[config.mk]
export PLATFORM = ihp-sg13g2
export DESIGN_NAME = filterbank_sequencer
export DESIGN_NICKNAME = d
export VERILOG_FILES = /design/src/rtl/filterbank_sequencer.sv
export SDC_FILE = /design/constraint.sdc
export NUM_CORES = 1
export LEC_CHECK = 0
export BUFFER_PORTS_ARGS = -buffer_cell sg13g2_buf_2
export CORE_UTILIZATION = 49
export DETAILED_ROUTE_END_ITERATION = 16
export PLACE_DENSITY = 0.8
export REMOVE_ABC_BUFFERS = 1
export SYNTH_ARGS = -nofsm -noshare
export SYNTH_HDL_FRONTEND = slang
export SYNTH_SLANG_ARGS = --single-unit
[constraint.sdc]
create_clock -name clock -period 1.4 [get_ports clock]
set_clock_uncertainty 0.15 [all_clocks]
set_input_delay 0.07 -clock clock [delete_from_list [all_inputs] [get_ports clock]]
set_output_delay 0.07 -clock clock [all_outputs]
set_load 0.05 [all_outputs]
[src/rtl/filterbank_sequencer.sv]
// rtl/filterbank_sequencer.sv - sample/phase sequencer for the 16-channel serial filterbank MAC
// Optional overrun counter port enabled by defining FBSEQ_OVERRUN_CNT_EN.
module filterbank_sequencer #(
    parameter int DATA_W     = 13,
    parameter int NUM_PHASES = 60,
    parameter int PHASE_W    = 6
) (
    input  logic               clock,
    input  logic               reset,
    input  logic               clk_enable,
    input  logic               in_valid,
    output logic               in_ready,
    input  logic [DATA_W-1:0]  in_data,
    output logic [DATA_W-1:0]  sample_out,
    output logic               shift_en,
    output logic [PHASE_W-1:0] phase,
    output logic               acc_clr,
    output logic               acc_en,
    output logic               phase_last,
    output logic               out_valid,
    input  logic               out_ready,
    output logic               busy
`ifdef FBSEQ_OVERRUN_CNT_EN
    ,
    output logic [15:0]        overrun_cnt
`endif
);

    typedef enum logic [1:0] {
        IDLE = 2'd0,
        MAC  = 2'd1,
        DUMP = 2'd2
    } state_t;

    localparam logic [PHASE_W-1:0] LAST_PHASE = PHASE_W'(NUM_PHASES - 1);

    state_t state;

    always_ff @(posedge clock) begin
        if (!reset) begin
            state      <= IDLE;
            phase      <= '0;
            sample_out <= '0;
        end else if (clk_enable) begin
            case (state)
                IDLE: begin
                    if (in_valid) begin
                        sample_out <= in_data;
                        phase      <= '0;
                        state      <= MAC;
                    end
                end
                MAC: begin
                    if (phase == LAST_PHASE) begin
                        phase <= '0;
                        state <= DUMP;
                    end else begin
                        phase <= phase + 1'b1;
                    end
                end
                DUMP: begin
                    if (out_ready) state <= IDLE;
                end
                default: state <= IDLE;
            endcase
        end
    end

    // Enables are gated by clk_enable so a frozen cycle never shifts or accumulates.
    assign in_ready   = (state == IDLE) & clk_enable & reset;
    assign acc_en     = (state == MAC) & clk_enable;
    assign shift_en   = acc_en & (phase == '0);
    assign acc_clr    = shift_en;
    assign phase_last = (state == MAC) & (phase == LAST_PHASE);
    assign out_valid  = (state == DUMP);
    assign busy       = (state != IDLE);

`ifdef FBSEQ_OVERRUN_CNT_EN
    always_ff @(posedge clock) begin
        if (!reset) begin
            overrun_cnt <= '0;
        end else if (in_valid & ~in_ready & clk_enable & (overrun_cnt != 16'hFFFF)) begin
            overrun_cnt <= overrun_cnt + 16'd1;
        end
    end
`endif

endmodule

==> results of run 1 <==
==> worst reg2reg max path: stages, from the launching register on <==
cell and delay [ns]:
dfrbpq_1 0.26, nor2_2 0.10, and3_1 0.22, buf_1 0.19
nand2b_1 0.11, a21oi_1 0.06
==> sequential cells by signal, indices dropped and copies added, names as in the netlist <==
register	flops
state	2
phase	6
sample_out	13
==> power breakdown <==
part	switching [uW]	internal, uW	total [uW]
logic	106	79.3	185
registers	9.60	832	841
clock network	134	77.8	212
==> cells by family (layout without fill, tap and decap cells) <==
group	after synthesis	after routing	share of synthesized area
XOR/XNOR	4	4	0.0298
AND/OR/NAND/NOR	61	61	0.284
flip-flops	21	21	0.528
buffers and inverters	10	78	0.0578
AO/OA/AOI/OAI	20	20	0.0960
other	1	21	0.00373
==> per-layer routing <==
| metal | part of all wire | global-route usage | vias up |
|---|---|---|---|
| Metal3 | 0.37 | 0.0851 | 28 |
| Metal1 | - | - | 554 |
| Metal2 | 0.58 | 0.183 | 436 |
| Metal5 | 0 | 0 | - |
| Metal4 | 0.048 | 0.00469 | 0 |
==> per-stage QoR <==
step	setup WS [ns]	cell area (um2)	total power, uW	setup TNS, ns
after global placement	0.278	2430	1010	0
after CTS	0.0771	2720	1240	0
after floorplan	-0.626	2010	957	-1.25
after detailed placement	0.225	2430	1010	0
after global routing	-0.0128	2770	1290	-0.0244
final	0.118	2770	1240	0
==> synthesized netlist by cell type <==
master	instances	area, um2
or2_1	1	9.07
a21oi_2	1	14.5
nor3_1	2	18.1
or3_1	1	12.7
buf_1	2	14.5
nor2_1	8	58.1
inv_1	5	27.2
dfrbpq_1	21	1030
buf_8	3	70.8
tiehi	1	7.26
a21oi_1	15	136
or4_1	2	29.0
and2_1	2	18.1
nand2_1	17	123
and4_1	1	14.5
nand2b_1	14	127
nand3b_1	1	12.7
and3_1	2	25.4
nand3_1	1	9.07
nor4_1	3	32.7
o21ai_1	4	36.3
nor2_2	2	21.8
xnor2_1	4	58.1
nor2b_1	3	27.2
nand2b_2	1	14.5
==> cell type report <==
class                           instances  share of cell area
Clock inverter                          3             0.00590
Clock buffer                            5              0.0164
Inverter                                5             0.00984
Sequential cell                        21               0.372
Multi-Input combinational cell         85               0.292
Tie cell                               21              0.0551
Timing Repair Buffer                   65               0.249
==> timing repair <==
action                     4_1_cts  5_1_grt
gates resized for setup          0        3
hold buffers                    14        0
hold endpoints to repair        19        0
setup endpoints to repair        0        2
setup buffers                    0        3
==> how the worst max path moves through the flow <==
| stage | from | end | depth (start not counted) |
|---|---|---|---|
| floorplan | phase[0] | acc_clr | 2 |
| global placement | state[0] | sample_out[2] | 5 |
| detailed placement | state[0] | sample_out[4] | 5 |
| CTS | state[0] | shift_en | 3 |
| global route | state[0] | shift_en | 3 |
| finish | state[0] | shift_en | 3 |
==> impl_metrics.json, run 1 <==
{
  "fp.dieW_um": 98.0,
  "cp_top_family": "simple AND/OR/NAND/NOR gates",
  "hold_class": "in -> reg",
  "dr_wl_metal3_mm": 1.53,
  "crit_chain": "nand3b_1, nor4_2, buf_4",
  "multi_input_area_um2": 809,
  "critical-path-slowest-cell": "dfrbpq_1",
  "drtIter0Drc": 53,
  "antenna_found_initial": 0,
  "clk_latency_ns": 0.20,
  "holdWs_ns": 0.0118,
  "holdPathStages": 5,
  "netlist_area_um2": 1950,
  "cts.clk_slew.worst_paths_ns": 0.07,
  "drv_fanout": 0,
  "place_congestion": 0.510,
  "nFillCells": 191,
  "irDropWorstVdd_v": 0.00424,
  "die_y_um": 98.0,
  "via_per_inst": 4.97,
  "grt_max_degree": 9,
  "root_buffer": "buf_2",
  "insertedDiodeCount": 0,
  "tightest_slew_ns": 0.221,
  "synth_cell_type_count": 25,
  "max_freq_mhz": 780,
  "core_area_um2": 3770,
  "routed_wl_mm": 4.09,
  "cts_tree": "built",
  "reg2reg_from": "state[0]",
  "hpwl_mm": 3.06,
  "relSlewSlack": 0.912,
  "crit_required_ns": 1.18,
  "initial_utilization": 0.516,
  "grt.total_usage": 0.0647,
  "wl_per_cell_um": 19.9,
  "worstSetupPathType": "reg -> out",
  "syn_inst": 117,
  "arrival_ns": 1.06,
  "grt_pass1_vias": 1003,
  "postRouteAntennaNets": 0,
  "power_density_nw_per_um2": 448,
  "drt-pass1-iter-count": 4,
  "hp-start": "out_ready",
  "pin_count": 44,
  "reg2reg_to": "sample_out[4]",
  "clkSinkCount": 21,
  "cts_buffer_depth": 2,
  "via_count": 1018,
  "sequential_cell_area_um2": 1030,
  "drt-metal2-wl_mm": 2.36,
  "slew_viol_final": 0,
  "grt_pass1_wl_mm": 6.51,
  "final_common_cell": "buf_2",
  "drc_errors": 0,
  "die-area_um2": 9610,
  "fin_nets": 222,
  "tap_cells": 0,
  "path_buf_inv": 1,
  "ys_seq_elements": 21,
  "cp-start-kind": "register",
  "final_cell_mix": "buf_2, dfrbpq_1, tiehi",
  "period_share": 0.916,
  "drive_gt1_frac": 0.259,
  "dp.cells": 180,
  "cpPeakStageDelay_ns": 0.28,
  "post-route-min-period_ns": 1.28,
  "reg2reg_depth": 5,
  "final_cells": 205,
  "yosys_warnings": 1,
  "grt_overflow": 0,
  "worstPathMaxFanout": 7,
  "finalSetupViolCount": 0,
  "row_count": 16,
  "holdPathEnd": "state[1]",
  "port_buffers": 43,
  "final_util": 0.733,
  "h-tree-depth": 2,
  "r2r_slack_ns": 0.20,
  "synth_area_per_cell_um2": 16.6,
  "max_cap_violations": 0,
  "crit_path_end_kind": "primary output",
  "p_leak_uw": 0.0785,
  "yosysSeqAreaShare": 0.528,
  "cts_buffers": 5,
  "dr_wl_metal4_um": 195,
  "hold_viol": 0,
  "outcome": "complete, no violations",
  "area_delta_synth_final_pct": 42.1
}
(Power assumes the default switching activity.)
==> run 2, diff against run 1 <==
--- a/config.mk
+++ b/config.mk
@@ -6,9 +6,10 @@
 export NUM_CORES = 1
 export LEC_CHECK = 0
 export BUFFER_PORTS_ARGS = -buffer_cell sg13g2_buf_2
-export CORE_UTILIZATION = 49
+export CORE_UTILIZATION = 45
+export CTS_CLUSTER_SIZE = 5
 export DETAILED_ROUTE_END_ITERATION = 16
-export PLACE_DENSITY = 0.8
+export PLACE_DENSITY = 0.77
 export REMOVE_ABC_BUFFERS = 1
 export SYNTH_ARGS = -nofsm -noshare
 export SYNTH_HDL_FRONTEND = slang
==> constraint.sdc (replaced) <==
create_clock -name clock -period 1.03 [get_ports clock]
set_clock_uncertainty 0.15 [all_clocks]
set_input_delay 0.0515 -clock clock [delete_from_list [all_inputs] [get_ports clock]]
set_output_delay 0.0515 -clock clock [all_outputs]
set_load 0.05 [all_outputs]
==> run 2 against run 1 <==
The run now ends with negative setup slack unresolved. Largest cell class is now buffers. Combinational power grew 100%. Largest power group unchanged. Global-route usage grew 0.054 points. Design area grew 24%. Total power grew 46%.
==> impl_metrics.json, run 2 (synthesis results as in run 1) <==
{
  "reg2reg_from": "state[1]",
  "via_per_inst": 5.28,
  "fp.dieW_um": 101,
  "wl_per_cell_um": 23.2,
  "cts.clk_slew.worst_paths_ns": 0.07,
  "worstPathMaxFanout": 8,
  "violations": "negative setup slack",
  "reg2reg_depth": 7,
  "drt-pass1-iter-count": 4,
  "clkSinkCount": 21,
  "via_count": 1256,
  "p_leak_uw": 0.0828,
  "largest_reg_flops": 13,
  "place_congestion": 0.475,
  "drt-metal2-wl_mm": 3.24,
  "drtIter0Drc": 97,
  "final_common_cell": "buf_2",
  "hp-start": "out_ready",
  "hold_class": "in -> reg",
  "cpPeakStageDelay_ns": 0.22,
  "arrival_ns": 1.09,
  "die_y_um": 101,
  "tightest_slew_ns": 0.204,
  "drive_gt1_frac": 0.458,
  "clk_latency_ns": 0.19,
  "dr_wl_metal3_mm": 1.91,
  "grt_pass1_vias": 1199,
  "hpwl_mm": 3.27,
  "hold_viol": 0,
  "routed_wl_mm": 5.53,
  "max_freq_mhz": 860,
  "endpoint": "state[0]",
  "final_cell_mix": "buf_2, buf_1, tiehi",
  "area_delta_synth_final_pct": 76.2,
  "crit_required_ns": 0.96,
  "drv_fanout": 0,
  "cts_buffers": 5,
  "grt_max_degree": 9,
  "top_regs": "sample_out: 13 flops, phase: 6 flops, state: 2 flops",
  "slew_viol_final": 0,
  "worst_slack_ns": -0.132,
  "cts_buffer_depth": 2,
  "fin_nets": 255,
  "die-area_um2": 10200,
  "final_util": 0.818,
  "crit_path_end_kind": "register",
  "h-tree-depth": 2,
  "r2r_slack_ns": -0.13,
  "outcome": "finished, violations left",
  "max_cap_violations": 0,
  "finalSetupViolCount": 25,
  "period_share": 1.13,
  "top_register": "sample_out",
  "critical-path-slowest-cell": "dfrbpq_2",
  "root_buffer": "buf_2",
  "startpoint": "state[1]",
  "relSlewSlack": 0.918,
  "pre_cts_slack_ns": -0.0603,
  "post-route-min-period_ns": 1.16,
  "grt_overflow": 0,
  "reg2reg_to": "state[0]",
  "antenna_found_initial": 0,
  "finalSetupTns_ns": -2.24,
  "rsz0062_at_grt": "yes",
  "initial_utilization": 0.464,
  "insertedDiodeCount": 0,
  "grt.total_usage": 0.0652,
  "grt_pass1_wl_mm": 7.24,
  "cts_tree": "built",
  "nFillCells": 149,
  "row_count": 17,
  "pin_count": 44,
  "crit_chain": "buf_1, nor2_2, and3_2, buf_2, buf_8, or3_1, and2_1",
  "power_density_nw_per_um2": 526,
  "drc_errors": 0,
  "cp-start-kind": "register",
  "postRouteAntennaNets": 0,
  "worstSetupPathType": "reg -> reg",
  "dr_wl_metal4_um": 378,
  "tap_cells": 0,
  "core_area_um2": 4190,
  "irDropWorstVdd_v": 0.00537,
  "port_buffers": 43
}
run 2: cell count changes in the layout (fill, tap and decap cells not counted), moves of 4 or more:
cell and change:
dfrbpq_2 +6, nand2_1 -14, a21oi_2 +10, dfrbpq_1 -6, nand2_2 +14, a21oi_1 -10, nor2_2 +4, buf_2 +4
buf_8 +10, buf_1 +16, nor2_1 -4
run 2: critical path, delay by kind of cell, from the launching register on:
| family | cells | cell delay, ns |
|---|---|---|
| flops | 1 | 0.22 |
| simple gates | 4 | 0.43 |
| buf+inv | 3 | 0.25 |
run 2: worst min path at each step:
stage                          endpoint  slack (ns)  cells after the start
final                          state[1]        0.03                      5
after global routing           state[1]        0.02                      5
after CTS                      state[1]       0.001                      5
after detailed placement  sample_out[2]        0.07                      3
after global placement    sample_out[1]        0.07                      3
after floorplan                state[0]       -0.01                      1
run 2: area by class of cell:
cell class              count  area (um2)  area share
repair buffers             98        1180       0.344
clock buffers               5        45.4      0.0132
clock inverters             3        16.3     0.00476
tie cells                  21         152      0.0444
inverters                   5        39.9      0.0116
flip-flops and latches     21        1040       0.303
multi-input cells          85         956       0.279
run 2: report_power, final:
group / switching [uW] / internal (uW)
clock: 178 / 106
combinational: 191 / 184
sequential: 12.4 / 1130
run 2: repair_timing:
action,4_1_cts,5_1_grt
pin swaps,7,26
resized for setup,23,48
endpoints found under the hold margin,18,0
hold buffers,14,0
setup endpoints to repair,23,25
setup buffers,12,12
run 2: metal layers:
metal	GRT usage	part of all wire	vias up
Metal2	0.188	0.59	587
Metal4	0.00149	0.068	0
Metal5	0	0	-
Metal3	0.0852	0.35	48
Metal1	-	-	621
run 2: metrics by stage:
step                      hold slack, ns  power [uW]  instances  cell area [um2]
after floorplan                  -0.0120        1300        132             2010
after detailed placement          0.0741        1400        194             2570
after global placement            0.0709        1390        194             2570
after CTS                        0.00147        1720        228             3060
final                             0.0290        1800        238             3430
after global routing              0.0216        1860        238             3430
==> run 3, diff against run 2 <==
--- a/config.mk
+++ b/config.mk
@@ -9,7 +9,7 @@
 export CORE_UTILIZATION = 45
 export CTS_CLUSTER_SIZE = 5
 export DETAILED_ROUTE_END_ITERATION = 16
-export PLACE_DENSITY = 0.77
+export PLACE_DENSITY = 0.75
 export REMOVE_ABC_BUFFERS = 1
 export SYNTH_ARGS = -nofsm -noshare
 export SYNTH_HDL_FRONTEND = slang
==> run 3 against run 2 <==
The run still ends with negative setup slack unresolved. Cell count decreased by 1.7%. Total power about the same. Clock power increased by 4%. Critical path depth unchanged. Wire length decreased by 1.1%. Setup slack got worse by 0.058 ns. Global-route usage increased by 0.25 points. Register-to-register slack got worse by 0.06 ns. Count of clock-buffer cells in the layout unchanged. Core utilization decreased by 1.6 points. Largest cell class unchanged.
==> impl_metrics.json, run 3 (synthesis results as in run 1) <==
{
  "hold_class": "in -> reg",
  "h-tree-depth": 2,
  "die-area_um2": 10200,
  "drc_errors": 0,
  "final_area_um2": 3360,
  "drtIter0Drc": 67,
  "tap_cells": 0,
  "die_y_um": 101,
  "place_congestion": 0.489,
  "port_buffers": 43,
  "violations": "negative setup slack",
  "place_area_um2": 2520,
  "relSlewSlack": 0.917,
  "largest_reg_flops": 13,
  "fp.dieW_um": 101,
  "cts.clk_slew.worst_paths_ns": 0.07,
  "initial_utilization": 0.464,
  "grt_overflow": 0,
  "grt_max_degree": 9,
  "slew_viol_final": 0,
  "p_leak_uw": 0.0890,
  "tightest_slew_ns": 0.209,
  "hold_viol": 0,
  "cts_buffer_depth": 2,
  "rsz0062_at_grt": "yes",
  "final_cell_mix": "buf_2, tiehi, buf_1",
  "drv_fanout": 0,
  "routed_wl_mm": 5.47,
  "root_buffer": "buf_2",
  "postRouteAntennaNets": 0,
  "grt_pass1_vias": 1194,
  "insertedDiodeCount": 0,
  "outcome": "finished, violations left",
  "antenna_found_initial": 0,
  "final_common_cell": "buf_2",
  "cts_tree": "built",
  "top_regs": "sample_out: 13 flops, phase: 6 flops, state: 2 flops",
  "core_area_um2": 4190,
  "row_count": 17,
  "finalSetupViolCount": 27,
  "grt.total_usage": 0.0677,
  "arrival_ns": 1.14,
  "crit_required_ns": 0.95,
  "hpwl_mm": 3.20,
  "worst_slack_ns": -0.190,
  "pre_cts_slack_ns": -0.0401,
  "crit_path_end_kind": "register",
  "grt_pass1_wl_mm": 7.20,
  "via_count": 1204,
  "power_density_nw_per_um2": 537,
  "area_delta_synth_final_pct": 72.7,
  "final_util": 0.801,
  "drive_gt1_frac": 0.462,
  "worstSetupPathType": "reg -> reg",
  "clk_latency_ns": 0.20,
  "post-route-min-period_ns": 1.22,
  "via_per_inst": 5.15,
  "fin_nets": 251,
  "cts_buffers": 5,
  "top_register": "sample_out",
  "wl_per_cell_um": 23.4,
  "cp-start-kind": "register",
  "period_share": 1.18,
  "worstPathMaxFanout": 7,
  "max_cap_violations": 0,
  "irDropWorstVdd_v": 0.00670,
  "drt-pass1-iter-count": 4,
  "clkSinkCount": 21,
  "max_freq_mhz": 820,
  "pin_count": 44
}
==> run 3: path summary, 6_finish.rpt <==
| kind | slack (ns) | endpoint | depth (start not counted) | startpoint |
|---|---|---|---|---|
| hold reg to reg | 0.16 | sample_out[2] | 2 | sample_out[2] |
| hold / removal | 0.03 | state[1] | 5 | clk_enable |
| setup / recovery | -0.19 | sample_out[3] | 7 | state[0] |
| setup reg to reg | -0.19 | sample_out[3] | 7 | state[0] |
==> run 3: power breakdown <==
part / internal (uW) / switching (uW) / total, uW
clock network: 106 / 189 / 295
registers: 1130 / 12.6 / 1140
logic: 176 / 188 / 364
total: 1410 / 390 / 1800
==> run 3: cell type report <==
cell class,count,area [um2]
Timing Repair Buffer,94,1120
Sequential cell,21,1040
Multi-Input combinational cell,85,954
Fill cell,140,833
Tie cell,21,152
Clock buffer,5,45.4
Inverter,5,30.8
Clock inverter,3,16.3
==> run 3: routing by layer <==
metal   track usage  routed length, um
Metal2        0.185               3150
Metal3       0.0931               1960
Metal4      0.00548                365
Metal5            0                  0
==> run 3: per-stage QoR <==
stage | hold WS, ns | std cells | total power [uW] | setup TNS [ns]
3_5_place_dp | 0.0795 | 192 | 1380 | -0.233
2_1_floorplan | -0.0120 | 132 | 1300 | -3.58
3_3_place_gp | 0.0729 | 192 | 1380 | -0.106
4_1_cts | 0.0347 | 224 | 1740 | -0.823
6_report | 0.0345 | 234 | 1800 | -3.48
5_1_grt | 0.0580 | 234 | 1860 | -4.75
==> run 3: worst max-delay path, cell delays in order (launching register included) <==
cell and delay (ns):
dfrbpq_2 0.23, buf_4 0.09, buf_8 0.07, nor2_2 0.07
and3_2 0.23, buf_8 0.11, nand2_1 0.07, a21oi_2 0.07
==> run 3: timing repair <==
action	4_1_cts	5_1_grt
endpoints found under the hold margin	19	0
setup buffers	9	22
resized for setup	39	36
endpoints found under the setup margin	24	28
pin swaps	22	13
hold buffers	15	0
